==> config.mk <==
export PLATFORM = ihp-sg13g2
export DESIGN_NAME = stopwatch_time_counter
export DESIGN_NICKNAME = d
export VERILOG_FILES = /design/src/rtl/stopwatch_time_counter.sv
export SDC_FILE = /design/constraint.sdc
export NUM_CORES = 1
export LEC_CHECK = 0
export ABC_CLOCK_PERIOD_IN_PS = 3390
export BUFFER_PORTS_ARGS = -buffer_cell sg13g2_buf_2
export CAP_MARGIN = 20
export CORE_ASPECT_RATIO = 0.9
export CORE_MARGIN = 30
export CORE_UTILIZATION = 55
export DETAILED_ROUTE_END_ITERATION = 8
export GPL_ROUTABILITY_DRIVEN = 0
export GPL_TIMING_DRIVEN = 1
export PLACE_DENSITY = 0.76
export SLEW_MARGIN = 20
export SYNTH_ARGS = -nofsm -noshare
export SYNTH_HDL_FRONTEND = slang
export SYNTH_SLANG_ARGS = --single-unit
==> constraint.sdc <==
create_clock -name clk -period 3.39 [get_ports clk]
set_input_delay 0.1695 -clock clk [delete_from_list [all_inputs] [get_ports clk]]
set_output_delay 0.1695 -clock clk [all_outputs]
set_load 0.01 [all_outputs]
==> src/rtl/stopwatch_time_counter.sv <==
// ============================================================================
// Module   : stopwatch_time_counter
// Brief    : Hundredths timebase and SS.hh BCD counter with a lap-freeze display
// Revision : 1.0 - initial release
// ============================================================================
`default_nettype none

module stopwatch_time_counter #(
  parameter int CLK_FREQ_HZ = 100_000_000,
  parameter int TICK_HZ     = 100
) (
  input  logic        clk,
  input  logic        reset,
  input  logic        init_regs,
  input  logic        count_enabled,
  input  logic        split,
  output logic [15:0] disp_digits,
  output logic        frozen,
  output logic        wrap
);

  localparam int                c_DIV       = CLK_FREQ_HZ / TICK_HZ;
  localparam int                c_PW        = $clog2(c_DIV);
  localparam logic [c_PW-1:0]   c_PRESC_MAX = c_PW'(c_DIV - 1);

  logic [c_PW-1:0] r_presc;
  logic [15:0]     r_live;
  logic [15:0]     r_snap;
  logic            r_frozen;
  logic            r_wrap;

  logic            w_tick;
  logic [15:0]     w_inc;
  logic            w_rollover;

  assign w_tick = count_enabled && (r_presc == c_PRESC_MAX);

  // Ripple-carry BCD increment; sec_tens wraps at 5 to give 59.99 -> 00.00.
  always_comb begin
    w_inc      = r_live;
    w_rollover = 1'b0;
    if (r_live[3:0] != 4'd9) begin
      w_inc[3:0] = r_live[3:0] + 4'd1;
    end else begin
      w_inc[3:0] = 4'd0;
      if (r_live[7:4] != 4'd9) begin
        w_inc[7:4] = r_live[7:4] + 4'd1;
      end else begin
        w_inc[7:4] = 4'd0;
        if (r_live[11:8] != 4'd9) begin
          w_inc[11:8] = r_live[11:8] + 4'd1;
        end else begin
          w_inc[11:8] = 4'd0;
          if (r_live[15:12] != 4'd5) begin
            w_inc[15:12] = r_live[15:12] + 4'd1;
          end else begin
            w_inc[15:12] = 4'd0;
            w_rollover   = 1'b1;
          end
        end
      end
    end
  end

  always_ff @(posedge clk or posedge reset) begin
    if (reset) begin
      r_presc  <= '0;
      r_live   <= '0;
      r_snap   <= '0;
      r_frozen <= 1'b0;
      r_wrap   <= 1'b0;
    end else if (init_regs) begin
      r_presc  <= '0;
      r_live   <= '0;
      r_snap   <= '0;
      r_frozen <= 1'b0;
      r_wrap   <= 1'b0;
    end else begin
      r_wrap <= 1'b0;
      if (count_enabled) begin
        if (w_tick) begin
          r_presc <= '0;
          r_live  <= w_inc;
          r_wrap  <= w_rollover;
        end else begin
          r_presc <= r_presc + c_PW'(1);
        end
        // Snapshot captures the pre-increment value even on a tick edge.
        if (split) begin
          if (!r_frozen) begin
            r_snap   <= r_live;
            r_frozen <= 1'b1;
          end else begin
            r_frozen <= 1'b0;
          end
        end
      end
    end
  end

  assign disp_digits = r_frozen ? r_snap : r_live;
  assign frozen      = r_frozen;
  assign wrap        = r_wrap;

endmodule

`default_nettype wire

==> Implementation_results.wiki, run 1 <==
{| class="wikitable"
! Metric !! Value
|-
| Max Cap Viol || 0
|-
| WHS || 0.195 ns
|-
| Instance area after placement || 5740 sq um
|-
| Element type at the critical path start || flop
|-
| Mapped Cells || 346
|-
| Buffer levels on the longest clock path || 2
|-
| CP Max Fanout || 6
|-
| Net count of the finished layout || 395
|-
| Number of register bits inferred by synthesis || 54
|-
| Max-Slew Margin vs Limit || 0.850
|-
| Final count of negative-setup-slack endpoints || 0
|-
| Most used cell, CP || nor4_2
|-
| Critical path start-end classification || reg -> reg
|-
| Netlist area before placement || 5460 sq um
|-
| Worst-margin pin slew || 0.376 ns
|-
| Period minus WS final || 1.49 ns
|-
| Hold Violations, Final || 0
|-
| Starting utilization of the core area || 0.575
|-
| Total iterations of the first detailed-routing run || 4
|-
| Post-Route WL || 9850 um
|-
| Fraction of final layout cells sized beyond drive strength 1 || 0.0949
|-
| Count of unique library cells instantiated by Yosys || 27
|-
| Static power due to leakage || 252 nW
|-
| Total DRC errors in the routed layout || 0
|-
| H-tree lvl count || 3
|-
| Count of hold buffers inserted by post-cts repair || 0
|-
| Clock skew after layout || 0.00831 ns
|-
| Average cell area after synthesis || 15.8 sq um
|-
| Pin count of the biggest net entering global routing || 9
|-
| CTS Buf Count || 9
|-
| PostCTS Resize Cnt || 0
|-
| Family of cells with the greatest summed delay on the critical path || simple AND/OR/NAND/NOR gates
|-
| Synthesized Nets || 351
|-
| Horizontal die dimension || 165 um
|-
| Proportion of synthesized chip area in sequential cells || 0.484
|-
| GRT Total Usage || 0.0527
|-
| Cell at the slowest stage of the critical path || nor4_2
|-
| Delay of the slowest cell on the worst path || 0.34 ns
|-
| Combined buffer and inverter count along the critical path || 0
|-
| Worst min-delay path category || in -> reg
|-
| Insertion delay to the later sink of the worst-skew pair || 0.24 ns
|-
| Number of top-level pins || 23
|-
| Synth-to-Final Area Change || 7.67%
|-
| Grt total ovfl || 0
|-
| Setup repair after global routing missed its margin || false
|-
| Arrival time worst endpoint || 1.61 ns
|-
| Number of nets with antenna violations after routing || 0
|-
| # clock sinks || 54
|-
| Violation count after the first detailed-route iteration || 205
|-
| # Taps || 0
|-
| Post-CTS repair timing setup buffer count || 0
|-
| Number of max-slew violations in the final report || 0
|-
| Final non-filler cell total || 390
|-
| Critical path capture point type || flop
|-
| Yosys warnings || 1
|-
| PnR Total Power || 1.18 mW
|-
| Clock Root Buffer || buf_4
|-
| Average wire length per cell after detail routing || 25.3 um
|-
| Detail Placement HPWL || 7520 um
|-
| Die outline area || 25,500 sq um
|-
| Portion of the clock cycle consumed by the worst path in the final layout || 0.439
|-
| DIE HEIGHT || 155 um
|-
| Placeable Area || 9490 sq um
|-
| Dpl cells || 379
|-
| Max Clk Rate || 0.671 GHz
|-
| Final TNS setup || 0 ns
|-
| Required time at the worst-slack endpoint || 3.52 ns
|-
| Wire length of the first global-routing pass || 15,500 um
|-
| Post-route core utilization || 0.619
|-
| Count of buffers from port buffering || 22
|-
| Via count of the first global-routing pass || 2,524
|-
| Pre-CTS worst setup slack || 1.90 ns
|-
| Number of core rows || 24
|-
| Number of vias in the routed layout || 2,642
|-
| Final Instance Area || 5880 sq um
|-
| Clock-pin slew of the registers on the worst-case setup and hold paths || 0.06 ns
|-
| Number of max-fanout violations in the final report || 0
|-
| CP cell instances || nor4_2 > nand4_1 > nor4_2 > nand2_1 > mux2_1
|-
| Crit path setup slack, layout || 1.90 ns
|-
| Antenna violations before repair || 0
|-
| ANT cells || 0
|-
| Via count normalized by instance count || 6.77
|-
| Clock tree from TritonCTS || built
|-
| Total power density per cell area || 200 nW/um^2
|-
| Commonest non-fill, non-tap cell in the layout || nor2_1
|-
| Leading cell types in the layout, fill and taps excluded || nor2_1, dfrbpq_1, nand2_1
|-
| Outcome || completed
|-
| Peak supply drop || 1320 uV
|}
## power by group
| group | internal [mW] | switching, mW |
|---|---|---|
| sequential | 0.874 | 0.00635 |
| combinational | 0.0226 | 0.0370 |
| clock | 0.0998 | 0.138 |
## cell families after synthesis
group / synth area share
buffers and inverters: 0.0292
AOI/OAI and AO/OA: 0.0452
and+or+nand+nor: 0.342
xor gates and xnor gates: 0.0425
muxes: 0.0565
DFF: 0.484
## sequential cells by signal (all words and copies together), names as in the netlist
| name | flops |
|---|---|
| wrap | 1 |
| r_presc | 20 |
| r_live | 16 |
| r_snap | 16 |
| frozen | 1 |
## routing by layer
metal,part of all wire,up-vias,global-route usage,wire length (um)
Metal2,0.53,1220,0.130,5170
Metal4,0.036,6,0.00123,355
Metal1,-,1331,-,-
Metal3,0.44,85,0.0840,4310
Metal5,0.0013,-,0,13
## cell type report
cell class	count	area (sq um)
clock buffers	9	131
clock inverters	2	10.9
fillers	480	3610
inverters	9	49.0
multi-input cells	268	2660
flip-flops and latches	54	2650
repair buffers	48	388
## worst register-to-register path: stages (launching register included)
cell and delay [ns]:
dfrbpq_1 0.23, nor4_2 0.18, nand4_1 0.33, nor4_2 0.34, nand2_1 0.12, mux2_1 0.16
## path summary, 6_finish.rpt
kind | from | endpoint | slack [ns] | cells past startpoint
min in group asynchronous | reset | r_presc[6]$_DFFE_PP0P_ | 0.28 | 2
hold / removal | init_regs | r_presc[9]$_DFFE_PP0P_ | 0.19 | 3
max in group asynchronous | reset | r_snap[6]$_DFFE_PP0P_ | 2.29 | 5
setup / recovery | r_presc[11]$_DFFE_PP0P_ | r_live[12]$_DFFE_PP0P_ | 1.90 | 5
setup reg to reg | r_presc[11]$_DFFE_PP0P_ | r_live[12]$_DFFE_PP0P_ | 1.90 | 5
hold reg to reg | r_live[15]$_DFFE_PP0P_ | wrap$_DFF_PP0_ | 0.31 | 1
## synthesized netlist by cell type
master	number	share of area
inv_1	9	0.0090
dfrbpq_1	54	0.48
buf_1	14	0.019
o21ai_1	14	0.023
or4_1	4	0.011
nor3_1	22	0.037
xor2_1	9	0.024
nor2b_1	17	0.028
a21oi_1	12	0.020
nor4_1	8	0.016
nand2b_1	8	0.013
nor4_2	2	0.0080
a22oi_1	1	0.0020
and2_1	4	0.0066
nand2b_2	1	0.0027
nor2_1	65	0.086
mux2_1	17	0.056
or4_2	1	0.0030
nand4_1	14	0.028
and4_1	2	0.0053
xnor2_1	7	0.019
buf_2	1	0.0017
nand2_1	28	0.037
nand3_1	23	0.038
and3_1	3	0.0070
nor3_2	2	0.0060
or3_1	4	0.0093
Power figures use the tool's default switching activity.
==> run 2: changes to the inputs <==
--- a/config.mk
+++ b/config.mk
@@ -5,7 +5,7 @@
 export SDC_FILE = /design/constraint.sdc
 export NUM_CORES = 1
 export LEC_CHECK = 0
-export ABC_CLOCK_PERIOD_IN_PS = 3390
+export ABC_CLOCK_PERIOD_IN_PS = 1400
 export BUFFER_PORTS_ARGS = -buffer_cell sg13g2_buf_2
 export CAP_MARGIN = 20
 export CORE_ASPECT_RATIO = 0.9
==> constraint.sdc (replaced) <==
create_clock -name clk -period 1.4 [get_ports clk]
set_input_delay 0.07 -clock clk [delete_from_list [all_inputs] [get_ports clk]]
set_output_delay 0.07 -clock clk [all_outputs]
set_load 0.01 [all_outputs]
==> run 2 against run 1 <==
  * Clock power is 140% higher
  * Via count is 3.0% lower
  * Critical path depth stayed put
  * Sequential share of layout area is 1.1 points lower
  * Sequential power is 140% higher
  * Worst setup slack worse by 1.8 ns
  * Fmax is 11% higher
  * Global-route usage is 0.16 points lower
  * Non-clock buffer count is 16 higher
  * Combinational power is 140% higher
  * Critical path type unchanged
  * Critical endpoint is now r_live[15]$_DFFE_PP0P_
  * Highest routed layer is now Metal4
==> Implementation_results.wiki, run 2 (synthesis gave the netlist of run 1 again) <==
{| class="wikitable"
! Metric !! Value
|-
| Final TNS setup || 0 ns (unchanged)
|-
| Number of max-fanout violations in the final report || 0 (unchanged)
|-
| Antenna violations before repair || 0 (unchanged)
|-
| Outcome || completed
|-
| Violation count after the first detailed-route iteration || 117 (-43%)
|-
| Period minus WS final || 1.34 ns (-0.154 ns)
|-
| Total routed wire length on the Metal2 layer || 5050 um (-2.4%)
|-
| CP Max Fanout || 4 (-2)
|-
| Critical path start-end classification || reg -> reg
|-
| Arrival time worst endpoint || 1.46 ns (-0.15 ns)
|-
| Worst r2r path cells || 5 (unchanged)
|-
| Clock tree from TritonCTS || built
|-
| FF/Latch Area || 2650 sq um (unchanged)
|-
| Multi-input combinational cell area || 2670 sq um (+0.41%)
|-
| Peak supply drop || 9090 uV (+590%)
|-
| Portion of the clock cycle consumed by the worst path in the final layout || 0.954 (+0.515)
|-
| Max Clk Rate || 0.748 GHz (+11%)
|-
| Post-Route WL || 9550 um (-3.1%)
|-
| Via count of the first global-routing pass || 2,505 (-0.75%)
|-
| Clock skew after layout || 0.00846 ns (+0.000145 ns)
|-
| Worst Hold Path Cells || 4 (+1)
|-
| Crit path setup slack, layout || 0.0639 ns (-1.84 ns)
|-
| Number of top-level pins || 23 (unchanged)
|-
| Final non-filler cell total || 406 (+4.1%)
|-
| Leading cell types in the layout, fill and taps excluded || nor2_1, dfrbpq_1, buf_1
|-
| Detail Placement HPWL || 7410 um (-1.5%)
|-
| Die outline area || 25,500 sq um (unchanged)
|-
| Max Cap Viol || 0 (unchanged)
|-
| Total DRC errors in the routed layout || 0 (unchanged)
|-
| Final count of negative-setup-slack endpoints || 0 (unchanged)
|-
| Insertion delay to the later sink of the worst-skew pair || 0.24 ns (about the same)
|-
| H-tree lvl count || 3 (unchanged)
|-
| Buffer levels on the longest clock path || 2 (unchanged)
|-
| Largest registers || r_presc (20), r_live (16), r_snap (16)
|-
| Required time at the worst-slack endpoint || 1.52 ns (-2.00 ns)
|-
| Worst reg-to-reg setup slack || 0.06 ns (-1.84 ns)
|-
| Max-Slew Margin vs Limit || 0.876 (+0.0258)
|-
| Via count normalized by instance count || 6.32 (-6.8%)
|-
| Number of core rows || 24 (unchanged)
|-
| Element type at the critical path start || flop
|-
| DIE HEIGHT || 155 um (unchanged)
|-
| Placeable Area || 9490 sq um (unchanged)
|-
| Worst-margin pin slew || 0.311 ns (-0.0648 ns)
|-
| Starting utilization of the core area || 0.575 (unchanged)
|-
| Total iterations of the first detailed-routing run || 4 (unchanged)
|-
| Fraction of final layout cells sized beyond drive strength 1 || 0.108 (+0.0135)
|-
| Final Instance Area || 6030 sq um (+2.6%)
|-
| Average wire length per cell after detail routing || 23.5 um (-6.9%)
|-
| Pre-CTS worst setup slack || 0.0543 ns (-1.85 ns)
|-
| Crit Reg-Reg Endpoint || r_live[15]$_DFFE_PP0P_
|-
| PnR Total Power || 2.85 mW (+140%)
|-
| Fill cell instance count of the final layout || 479 (-0.21%)
|-
| Clock-pin slew of the registers on the worst-case setup and hold paths || 0.06 ns (about the same)
|-
| Critical path capture point type || flop
|-
| Number of flip-flops in the largest register || 20 (unchanged)
|-
| Net count of the finished layout || 411 (+4.1%)
|-
| # Taps || 0 (unchanged)
|-
| Pin count of the biggest net entering global routing || 9 (unchanged)
|-
| GRT Total Usage || 0.0511 (-0.00160)
|-
| Hold Violations, Final || 0 (unchanged)
|-
| WHS || 0.108 ns (-0.0867 ns)
|-
| Clock Root Buffer || buf_4
|-
| Instance area after placement || 5820 sq um (+1.4%)
|-
| Metal4 wirelength from detailed routing || 223 um (-37%)
|-
| ANT cells || 0 (unchanged)
|-
| Dpl cells || 389 (+2.6%)
|-
| Grt total ovfl || 0 (unchanged)
|-
| Sink of the worst hold path || r_snap[14]$_DFFE_PP0P_
|-
| CTS Buf Count || 9 (unchanged)
|-
| Worst min-delay path category || in -> reg
|-
| Post-route core utilization || 0.636 (+0.0161)
|-
| Top register by number of flip-flops || r_presc
|-
| Count of buffers from port buffering || 22 (unchanged)
|-
| Commonest non-fill, non-tap cell in the layout || nor2_1
|-
| Startpoint of the most critical hold path || split
|-
| Total power density per cell area || 473 nW/um^2 (+140%)
|-
| Synth-to-Final Area Change || 10.5%
|-
| Setup repair after global routing missed its margin || true
|-
| Horizontal die dimension || 165 um (unchanged)
|-
| Static power due to leakage || 244 nW (-2.8%)
|-
| Number of max-slew violations in the final report || 0 (unchanged)
|-
| # clock sinks || 54 (unchanged)
|-
| Routed Metal3 length || 4280 um (-0.70%)
|-
| Number of vias in the routed layout || 2,564 (-3.0%)
|-
| Wire length of the first global-routing pass || 15,100 um (-2.8%)
|-
| Reg2Reg Launch Point || r_presc[10]$_DFFE_PP0P_
|-
| Number of nets with antenna violations after routing || 0 (unchanged)
|}
## run 2: where the power goes
group	internal, mW	switching, mW	total [mW]
logic	0.0579	0.0867	0.145
registers	2.12	0.0170	2.13
clock network	0.242	0.331	0.573
total	2.42	0.435	2.85
## run 2: layout make-up
type                       instances  area share
clock buffer                       9      0.0217
multi-input combinational        268       0.442
sequential                        54       0.438
inverter                           9     0.00812
clock inverter                     2     0.00180
timing repair buffer              64      0.0878
## run 2: layer usage
metal | GRT usage | part of all wire | vias up
Metal5 | 0 | 0 | -
Metal2 | 0.126 | 0.53 | 1151
Metal1 | - | - | 1357
Metal3 | 0.0827 | 0.45 | 56
Metal4 | 0 | 0.023 | 0
## run 2: worst max-delay path: stages (launching register included)
cell and delay (ns):
dfrbpq_1 0.21, nor4_2 0.18, nand4_1 0.23, or4_2 0.32, nor3_2 0.10, mux2_1 0.18
## run 2: worst max-delay path by stage
| stage | from | to | slack (ns) |
|---|---|---|---|
| floorplan | r_presc[11]$_DFFE_PP0P_ | r_live[15]$_DFFE_PP0P_ | 0.09 |
| CTS | r_presc[10]$_DFFE_PP0P_ | r_live[12]$_DFFE_PP0P_ | 0.03 |
| detailed placement | r_presc[10]$_DFFE_PP0P_ | r_live[12]$_DFFE_PP0P_ | 0.05 |
| global route | r_presc[3]$_DFFE_PP0P_ | r_presc[15]$_DFFE_PP0P_ | -0.009 |
| finish | r_presc[10]$_DFFE_PP0P_ | r_live[15]$_DFFE_PP0P_ | 0.06 |
| global placement | r_presc[10]$_DFFE_PP0P_ | r_live[15]$_DFFE_PP0P_ | 0.08 |
## run 2: repair_timing
item,CTS,global route
gates resized for setup,0,1
hold endpoints to repair,1,0
hold buffers,1,0
setup buffers,0,5
setup endpoints to repair,0,8
